<file path="src/rtl/multi_bank_buffer_control.sv">
// multi_bank_buffer_control: ring of NUM_BANKS buffer banks, filled in order
// and read RD_PASSES times each before the bank is released back to the producer.
module multi_bank_buffer_control #(
    parameter int NUM_BANKS = 2,
    parameter int BANK_W    = 1,
    parameter int ADDR_SIZE = 4,
    parameter int DEPTH     = 16,
    parameter int RD_PASSES = 1
) (
    input  logic                        clk,
    input  logic                        rst,
    input  logic                        wr_valid,
    output logic                        wr_ready,
    output logic [NUM_BANKS-1:0]        wr_en,
    output logic [BANK_W-1:0]           wr_bank,
    output logic [ADDR_SIZE-1:0]        wr_addr,
    input  logic                        rd_req,
    output logic                        rd_valid,
    output logic [NUM_BANKS-1:0]        rd_en,
    output logic [BANK_W-1:0]           rd_bank,
    output logic [ADDR_SIZE-1:0]        rd_addr,
    output logic [BANK_W+ADDR_SIZE-1:0] rd_pass,
    output logic [BANK_W:0]             fill_count,
    output logic                        wr_bank_done,
    output logic                        rd_bank_done
);
    localparam logic [BANK_W-1:0]           LAST_BANK = BANK_W'(NUM_BANKS - 1);
    localparam logic [BANK_W:0]             FULL      = (BANK_W+1)'(NUM_BANKS);
    localparam logic [ADDR_SIZE-1:0]        LAST_ADDR = ADDR_SIZE'(DEPTH - 1);
    localparam logic [BANK_W+ADDR_SIZE-1:0] LAST_PASS = (BANK_W+ADDR_SIZE)'(RD_PASSES - 1);

    logic wr_fire, rd_fire, rd_wrap, commit, rel;

    assign wr_ready = !rst && fill_count < FULL;
    assign rd_valid = !rst && fill_count != '0;
    assign wr_fire  = wr_valid && wr_ready;
    assign rd_fire  = rd_req && rd_valid;
    assign rd_wrap  = rd_fire && rd_addr == LAST_ADDR;
    assign commit   = wr_fire && wr_addr == LAST_ADDR;
    assign rel      = rd_wrap && rd_pass == LAST_PASS;
    assign wr_en    = wr_fire ? NUM_BANKS'(1) << wr_bank : '0;
    assign rd_en    = rd_fire ? NUM_BANKS'(1) << rd_bank : '0;

    // Simultaneous commit and release leave the occupancy unchanged.
    always_ff @(posedge clk) begin
        if (rst) begin
            wr_bank      <= '0;
            rd_bank      <= '0;
            wr_addr      <= '0;
            rd_addr      <= '0;
            rd_pass      <= '0;
            fill_count   <= '0;
            wr_bank_done <= 1'b0;
            rd_bank_done <= 1'b0;
        end else begin
            wr_bank_done <= commit;
            rd_bank_done <= rel;
            if (wr_fire) wr_addr <= commit ? '0 : wr_addr + 1'b1;
            if (commit) wr_bank <= wr_bank == LAST_BANK ? '0 : wr_bank + 1'b1;
            if (rd_fire) rd_addr <= rd_wrap ? '0 : rd_addr + 1'b1;
            if (rd_wrap) rd_pass <= rel ? '0 : rd_pass + 1'b1;
            if (rel) rd_bank <= rd_bank == LAST_BANK ? '0 : rd_bank + 1'b1;
            if (commit != rel) fill_count <= commit ? fill_count + 1'b1 : fill_count - 1'b1;
        end
    end
endmodule

</file>
<file path="config.mk">
export PLATFORM = ihp-sg13g2
export DESIGN_NAME = multi_bank_buffer_control
export DESIGN_NICKNAME = d
export VERILOG_FILES = /design/src/rtl/multi_bank_buffer_control.sv
export SDC_FILE = /design/constraint.sdc
export NUM_CORES = 1
export LEC_CHECK = 0
export ABC_AREA = 1
export BUFFER_PORTS_ARGS = -buffer_cell sg13g2_buf_2
export CORE_MARGIN = 20
export CORE_UTILIZATION = 45
export DETAILED_ROUTE_END_ITERATION = 8
export PLACE_DENSITY_LB_ADDON = 0.15
export SLEW_MARGIN = 30
export SYNTH_ARGS = -nofsm -noshare
export SYNTH_HDL_FRONTEND = slang
export SYNTH_SLANG_ARGS = --single-unit
</file>
<file path="constraint.sdc">
create_clock -name clk -period 0.9 [get_ports clk]
set_input_delay 0.225 -clock clk [delete_from_list [all_inputs] [get_ports clk]]
set_output_delay 0.225 -clock clk [all_outputs]
set_load 0.02 [all_outputs]
</file>
==> impl_metrics.yaml, run 1 <==
die:
  fp.dieH_um: 102.6
  die_area_mm2: 0.01053
  rows: 15
  taps: 0
  num_io_pins: 29
  die_w_um: 102.6
  start_util_pct: 49.90
  core_mm2: 0.003538
critical_path:
  cp-start-kind: "flip-flop"
  critPathKind: "flip-flop to flip-flop"
  crit_path_start: "fill_count[1]"
  worstPathRequired_ns: 0.97
  crit_path_top_delay_cell: "dfrbpq_2"
  r2r-start: "fill_count[1]"
  arrival_ns: 1.19
  cp_common_cell: "nor3_2"
  critPathBufInv: 2
  crit_family: "simple AND/OR/NAND/NOR gates"
  cp-end-kind: "flip-flop"
  critPathMaxFanout: 3
  crit_chain: "nor2_2 -> buf_1 -> nor3_2 -> nand2_2 -> nor3_2 -> buf_2 -> o21ai_1 -> a21oi_1"
  cpPeakStageDelay_ns: 0.23
synthesis:
  synth_cell_types: 20
  synth_seq_cells: 19
  synth_flop_cell: "dfrbpq_1"
  ys_seq_area_share_pct: 52.72
  synthCells: 116
  syn_avg_cell_area_um2: 15.22
  ys.warnings.count: 1
  synth_area_mm2: 0.001765
worst_hold_path:
  hp-class: "input port to flip-flop"
  worstHoldStart: "rst"
timing:
  post-route-min-period_ns: 1.125
  worstMarginPinSlew_ns: 0.1875
  worst_slack_ns: -0.2245
  fmax_ghz: 0.8893
  rsz0062_at_grt: "yes"
  setup_viol: 22
  hold_viol_final: 0
  whs_ns: 0.3475
  slew_headroom_pct: 92.52
  finalClockSkew_ns: 0.01104
  slew_violations: 0
  fin_crit_sh_pct: 124.9
  fanout_violations: 0
route:
  drt_iter0_markers: 45
  routedWlPerCell_um: 18.17
  vias: 1042
  drtAntennaViolNets: 0
  drt_pass1_iterations: 2
  via_per_inst: 4.652
  drc: 0
  drt_wl_total_mm: 4.069
power_and_ir_drop:
  pwr-share-clk_pct: 21.5
  p_seq_share_pct: 73.2
  combPwrFrac_pct: 5.3
  p_switching_uw: 245.7
  swShare_pct: 15.75
  max-vdd-ir-drop_uv: 3357
  powerDensity_mw_per_mm2: 550.7
  leakage_nw: 64.12
  report.power.total_mw: 1.560
  internal_power_mw: 1.314
global_route:
  antenna_found_initial: 0
  first_global_vias: 1073
  grt_max_degree: 8
  grt_overflow: 0
  track_usage_pct: 5.428
  grt_pass1_wl_mm: 6.372
placement:
  place_ws_ns: -0.1654
  io_buffers: 28
  placedCellCount: 201
  gp_congestion: 0.4831
  hpwlAfterDp_mm: 3.141
finish:
  fill_cells: 153
  nNetsFinal: 227
  layout_common_cells: "42 x buf_2, 42 x buf_1, 19 x tiehi"
  syn2layout_area_growth_pct: 60.43
  antenna_cells: 0
  drive_gt1_share_pct: 40.63
  instances_no_fill: 224
clocking:
  cts_tree: "built"
  clkSinkCount: 19
  clockRootBuffer: "buf_2"
  cts_max_level: 2
  clkTransAtPathRegs_ns: 0.07
  cts_buffers: 5
  cts_max_path_buffers: 2
  worstSkewPairLatency_ns: 0.19
run_status:
  violations: "negative setup slack"
  outcome: "finished, violations left"
run:
  cap_viol_max_count: 0
==> power by group through the flow <==
stage                     clock [mW]  combinational, mW  sequential, mW
after floorplan                    0             0.0282            1.17
after global placement             0             0.0566            1.16
after detailed placement           0             0.0594            1.16
after CTS                      0.343             0.0636            1.14
after global routing           0.374             0.0932            1.14
final                          0.335             0.0831            1.14
==> path summary, 6_finish.rpt <==
kind / cells past startpoint / slack (ns) / to
max: 8 / -0.22 / rd_pass[3]
min: 3 / 0.35 / rd_addr[0]
max reg2reg: 8 / -0.22 / rd_pass[3]
min reg2reg: 1 / 0.36 / rd_bank
==> layer usage <==
metal	routed length (um)	vias up	global-route usage, %
Metal5	0	-	0
Metal4	47	0	0
Metal3	1518	12	7.967
Metal2	2502	447	14.63
Metal1	-	583	-
==> synth_stat cells, types with 2 or more instances <==
library cell | instances | area share (%)
a21oi_1 | 6 | 3.1
dfrbpq_1 | 19 | 53
inv_1 | 10 | 3.1
nand2_1 | 15 | 6.2
nand2_2 | 5 | 3.1
nand2b_1 | 2 | 1.0
nand3_1 | 6 | 3.1
nand3b_1 | 2 | 1.4
nor2_1 | 19 | 7.8
nor2_2 | 5 | 3.1
nor2b_1 | 6 | 3.1
nor2b_2 | 2 | 1.4
nor3_1 | 10 | 5.1
nor3_2 | 2 | 1.8
o21ai_1 | 2 | 1.0
==> logic make-up (layout without fill, tap and decap cells) <==
logic type	Yosys count	after routing	share of synthesized area, %
xor+xnor	1	1	0.8222
compound gates	9	9	4.830
buf+inv	11	101	3.494
other cells	1	19	0.4111
flops	19	19	52.72
simple gates	75	75	37.72
==> worst min-delay path: cells and delay by family <==
family,cells,cell delay [ns]
AND/OR/NAND/NOR,1,0.06
buffers and inverters,2,0.22
==> flip-flops by register name, summed over array words and instances (netlist names) <==
| signal | count |
|---|---|
| rd_bank | 1 |
| wr_bank | 1 |
| wr_bank_done | 1 |
| rd_bank_done | 1 |
| fill_count | 2 |
| rd_pass | 5 |
| rd_addr | 4 |
| wr_addr | 4 |
==> metrics by stage <==
step | area (um^2) | utilization, % | setup TNS, ns
after floorplan | 1912 | - | -0.2030
after global placement | 2449 | 69.23 | -0.8660
after detailed placement | 2449 | 69.23 | -1.255
after CTS | 2656 | 75.08 | -1.438
after global routing | 2832 | 80.05 | -3.981
final | 2832 | 80.05 | -2.481
==> repair_timing <==
item | in CTS | in global routing
endpoints found under the setup margin | 12 | 27
hold buffers | 0 | 0
setup buffers | 13 | 9
cloned | 0 | 0
pin swaps | 9 | 18
resized for setup | 14 | 29
==> cell type report <==
class	instances	area [um^2]	area share [%]
inverter	10	56.25	1.986
clock buffer	7	59.88	2.114
clock inverter	1	5.443	0.1922
sequential	19	941.7	33.25
tie	19	137.9	4.869
timing repair buffer	83	767.5	27.10
multi-input combinational	85	863.7	30.49
(Power assumes the default switching activity.)
==> run 2: changes to the inputs <==
SETUP_SLACK_MARGIN = 0.2   (was not set)
==> run 2 against run 1 <==
The run still ends with negative setup slack unresolved. Die area is the same. Wire length grew 86%. Clock power grew 7.2%.
==> impl_metrics.yaml, run 2 (same netlist as run 1, synthesis figures left out) <==
finish:
  instances_no_fill: 233
  postLayoutCoreUtil_pct: 97.38
  largest_reg_flops: 5
  top_register: "rd_pass"
  top_regs: "rd_pass (5), rd_addr (4), wr_addr (4)"
  final_common_cell: "buf_1"
  nNetsFinal: 236
  fill_cells: 34
  layout_common_cells: "37 x buf_1, 31 x buf_2, 23 x buf_8"
  syn2layout_area_growth_pct: 95.17
  antenna_cells: 0
  drive_gt1_share_pct: 46.35
die:
  fp.dieH_um: 102.6
  num_io_pins: 29
  start_util_pct: 49.90
  rows: 15
  die_area_mm2: 0.01053
  core_mm2: 0.003538
  die_w_um: 102.6
  taps: 0
timing:
  slew_headroom_pct: 91.41
  finalClockSkew_ns: 0.01790
  fmax_ghz: 0.7827
  tns_ns: -6.385
  fin_crit_sh_pct: 142.0
  hold_viol_final: 0
  setup_viol: 25
  rsz0062_at_grt: "yes"
  post-route-min-period_ns: 1.278
  fanout_violations: 0
  worst_slack_ns: -0.3776
  slew_violations: 0
  worstMarginPinSlew_ns: 0.2154
clocking:
  clockRootBuffer: "buf_2"
  worstSkewPairLatency_ns: 0.20
  hold_buffers: 0
  cts_max_path_buffers: 2
  cts_buffers: 5
  cts_tree: "built"
  clkTransAtPathRegs_ns: 0.07
  clkSinkCount: 19
  cts_max_level: 2
worst_hold_path:
  hp-class: "flip-flop to flip-flop"
critical_path:
  r2r_slack_ns: -0.38
  worstPathRequired_ns: 0.97
  critPathMaxFanout: 5
  cp-end-kind: "flip-flop"
  cp-start-kind: "flip-flop"
  critPathKind: "flip-flop to flip-flop"
  arrival_ns: 1.35
route:
  drt_pass1_iterations: 4
  drt_wl_total_mm: 7.575
  wl_metal3_mm: 2.795
  drtAntennaViolNets: 0
  drc: 0
  routedWlPerCell_um: 32.51
  wl_metal2_mm: 3.526
  drt_iter0_markers: 332
  vias: 1437
  via_per_inst: 6.167
  route.metal4.wl_mm: 1.218
run:
  cap_viol_max_count: 0
run_status:
  outcome: "finished, violations left"
  violations: "negative setup slack"
power_and_ir_drop:
  p_seq_share_pct: 71.5
  max-vdd-ir-drop_uv: 5052
  p_switching_uw: 282.4
  swShare_pct: 17.66
  pwr-share-clk_pct: 22.5
  combPwrFrac_pct: 6.0
  leakage_nw: 63.83
  powerDensity_mw_per_mm2: 464.1
  report.power.total_mw: 1.599
  internal_power_mw: 1.317
global_route:
  antenna_found_initial: 0
  first_global_vias: 1229
  track_usage_pct: 7.780
  grt_overflow: 0
  grt_pass1_wl_mm: 8.748
  grt_max_degree: 7
placement:
  hpwlAfterDp_mm: 3.150
  io_buffers: 28
  placedCellCount: 198
  gp_congestion: 0.5030
-- run 2: worst paths after layout --
check / cells past startpoint / from / endpoint
min: 1 / rd_bank / rd_bank
max reg2reg: 8 / fill_count[1] / rd_pass[3]
max: 8 / fill_count[1] / rd_pass[3]
min reg2reg: 1 / rd_bank / rd_bank
-- run 2: power groups by stage --
stage          logic [mW]  clock network, mW  registers, mW
4_1_cts            0.0699              0.346           1.14
6_report           0.0965              0.359           1.14
2_1_floorplan      0.0282                  0           1.17
3_3_place_gp       0.0536                  0           1.16
5_1_grt             0.103              0.393           1.14
3_5_place_dp       0.0546                  0           1.16
-- run 2: worst max-delay path, cell delays in order, from the launching register on --
cell	delay [ns]
dfrbpq_2	0.23
buf_1	0.09
nor2_2	0.04
buf_2	0.08
nor3_2	0.15
nand2_2	0.15
nor3_2	0.21
o21ai_1	0.13
a21oi_1	0.08
-- run 2: per-stage QoR --
stage / hold slack, ns / setup WS, ns / instance area (um^2)
2_1_floorplan: 0.3085 / -0.07690 / 1934
3_3_place_gp: 0.3000 / -0.1145 / 2449
3_5_place_dp: 0.3116 / -0.1529 / 2449
4_1_cts: 0.3258 / -0.1830 / 3206
5_1_grt: 0.3687 / -0.4545 / 3446
6_report: 0.3545 / -0.3776 / 3446
-- run 2: layer usage --
metal | share of wire [%] | GRT usage (%) | up-vias
Metal5 | 0.46 | 0 | -
Metal1 | - | - | 602
Metal4 | 16 | 0.8688 | 3
Metal3 | 37 | 10.18 | 170
Metal2 | 47 | 21.76 | 662
-- run 2: final cells by class --
cell class                      instances  area (um^2)  area share (%)
Clock buffer                            7        59.88           1.738
Clock inverter                          1        5.443          0.1580
Inverter                               10        58.06           1.685
Multi-Input combinational cell         85        832.8           24.17
Sequential cell                        19        956.2           27.75
Tie cell                               19        137.9           4.002
Timing Repair Buffer                   92         1395           40.49
-- run 2: repair_timing --
| action | CTS | global route |
|---|---|---|
| resized for setup | 60 | 23 |
| pin swaps | 9 | 12 |
| setup endpoints to repair | 43 | 44 |
| setup buffers | 19 | 8 |
==> run 3: changes to the inputs <==
CORE_MARGIN = 24   (was 20)
CORE_UTILIZATION = 40   (was 45)
==> run 3 against run 2 <==
The run still ends with negative setup slack unresolved. Global-route usage is 2.1 points lower. Register-to-register slack better by 0.08 ns. Clock power is 1% lower. Non-clock buffer count is 11 higher. Clock skew is 0.014 ns lower. Worst setup slack better by 0.077 ns. Critical path depth is 1 higher. Critical path type unchanged. Critical endpoint is now fill_count[1]. Largest cell class unchanged.
==> impl_metrics.yaml, run 3 (same netlist as run 1, synthesis figures left out) <==
finish:
  drive_gt1_share_pct: 50.41
  layout_common_cells: "43 x buf_1, 31 x buf_2, 27 x buf_8"
  largest_reg_flops: 5
  final_area_mm2: 0.003643
  syn2layout_area_growth_pct: 106.4
  top_regs: "rd_pass (5), rd_addr (4), wr_addr (4)"
  final_common_cell: "buf_1"
  top_register: "rd_pass"
  nNetsFinal: 247
  antenna_cells: 0
critical_path:
  cp_common_cell: "buf_1"
  worstPathRequired_ns: 0.99
  critPathKind: "flip-flop to flip-flop"
  crit_chain: "buf_1 -> buf_1 -> nor3_1 -> buf_1 -> nand2_1 -> nand3_1 -> nand2_2 -> nand2_2 -> nor2b_1"
  worstRegToRegCells: 9
  cp-end-kind: "flip-flop"
  cpPeakStageDelay_ns: 0.22
  cp-start-kind: "flip-flop"
  crit_path_top_delay_cell: "dfrbpq_2"
  critPathMaxFanout: 4
  arrival_ns: 1.29
power_and_ir_drop:
  leakage_nw: 77.41
  powerDensity_mw_per_mm2: 436.9
  max-vdd-ir-drop_uv: 6251
  combPwrFrac_pct: 5.9
  swShare_pct: 17.16
  p_seq_share_pct: 71.9
  p_switching_uw: 273.2
  internal_power_mw: 1.319
  pwr-share-clk_pct: 22.3
timing:
  fmax_ghz: 0.8330
  tns_ns: -3.510
  slew_headroom_pct: 91.64
  worstMarginPinSlew_ns: 0.2095
  rsz0062_at_grt: "yes"
  post-route-min-period_ns: 1.200
  fin_crit_sh_pct: 133.4
  fanout_violations: 0
  finalClockSkew_ns: 0.003531
  hold_viol_final: 0
  whs_ns: 0.3540
  worst_slack_ns: -0.3005
  slew_violations: 0
  setup_viol: 26
global_route:
  grt_overflow: 0
  first_global_vias: 1210
  grt_max_degree: 8
  track_usage_pct: 5.662
  grt_pass1_wl_mm: 7.948
  antenna_found_initial: 0
clocking:
  cts_buffers: 5
  cts_max_path_buffers: 2
  clkTransAtPathRegs_ns: 0.07
  clkSinkCount: 19
  hold_buffers: 0
  worstSkewPairLatency_ns: 0.21
  cts_tree: "built"
  clockRootBuffer: "buf_2"
  cts_max_level: 2
worst_hold_path:
  hold_path_depth: 3
  hp-class: "input port to flip-flop"
die:
  start_util_pct: 44.07
  core_mm2: 0.004006
  fp.dieH_um: 114.4
  die_area_mm2: 0.01310
  die_w_um: 114.4
  num_io_pins: 29
  taps: 0
  rows: 16
route:
  routedWlPerCell_um: 26.18
  via_per_inst: 5.406
  drt_wl_total_mm: 6.388
  drt_iter0_markers: 193
  vias: 1319
  drt_pass1_iterations: 4
  drc: 0
  drtAntennaViolNets: 0
placement:
  io_buffers: 28
  gp_congestion: 0.5142
  hpwlAfterDp_mm: 3.048
  placed_cell_area_mm2: 0.002420
run_status:
  outcome: "finished, violations left"
  violations: "negative setup slack"
run:
  cap_viol_max_count: 0
## run 3: cell types whose count changed in the layout (fill, tap and decap cells not counted), moves of 3 or more
cell / delta
buf_8: +4
dfrbpq_2: +3
dfrbpq_1: -3
nand2_1: -3
nand2_2: +3
buf_1: +6
nor3_2: +3
nor3_1: -3
## run 3: worst max-delay path, delay by kind of cell, from the launching register on
kind | cells | cell delay, ns
and+or+nand+nor | 6 | 0.59
buffers and inverters | 3 | 0.29
DFF | 1 | 0.22
## run 3: metrics by stage
stage	setup WS (ns)	std cells	power, mW	utilization, %
2_1_floorplan	-0.07690	134	1.194	-
3_3_place_gp	-0.1469	194	1.220	60.42
3_5_place_dp	-0.1902	194	1.220	60.42
4_1_cts	-0.1778	236	1.566	83.42
5_1_grt	-0.3916	244	1.630	90.94
6_report	-0.3005	244	1.592	90.94
## run 3: per-layer routing
layer,routed length [um],global-route usage [%]
Metal3,2497,7.992
Metal5,4,0
Metal2,3259,15.47
Metal4,627,0.1108
## run 3: final cells by class
cell class / instances / area, um^2
Inverter: 10 / 56.25
Tie cell: 19 / 137.9
Sequential cell: 19 / 961.6
Clock inverter: 1 / 5.443
Multi-Input combinational cell: 85 / 874.5
Fill cell: 96 / 362.9
Timing Repair Buffer: 103 / 1548
Clock buffer: 7 / 59.88
## run 3: power by group through the flow
stage | clock (mW) | sequential (mW) | combinational [mW]
2_1_floorplan | 0 | 1.17 | 0.0282
3_3_place_gp | 0 | 1.16 | 0.0558
3_5_place_dp | 0 | 1.16 | 0.0559
4_1_cts | 0.345 | 1.14 | 0.0761
5_1_grt | 0.386 | 1.14 | 0.101
6_report | 0.354 | 1.14 | 0.0933
## run 3: final timing paths
| check | start | to | slack (ns) |
|---|---|---|---|
| setup / recovery | fill_count[1] | fill_count[1] | -0.30 |
| hold / removal | rst | rd_pass[2] | 0.35 |
| setup reg to reg | fill_count[1] | fill_count[1] | -0.30 |
| hold reg to reg | rd_bank | rd_bank | 0.35 |
## run 3: repair_timing
action                                  CTS  global route
pin swaps                                15             7
setup buffers                            34             8
endpoints found under the hold margin     0             0
endpoints found under the setup margin   43            44
gates resized for setup                  75            27
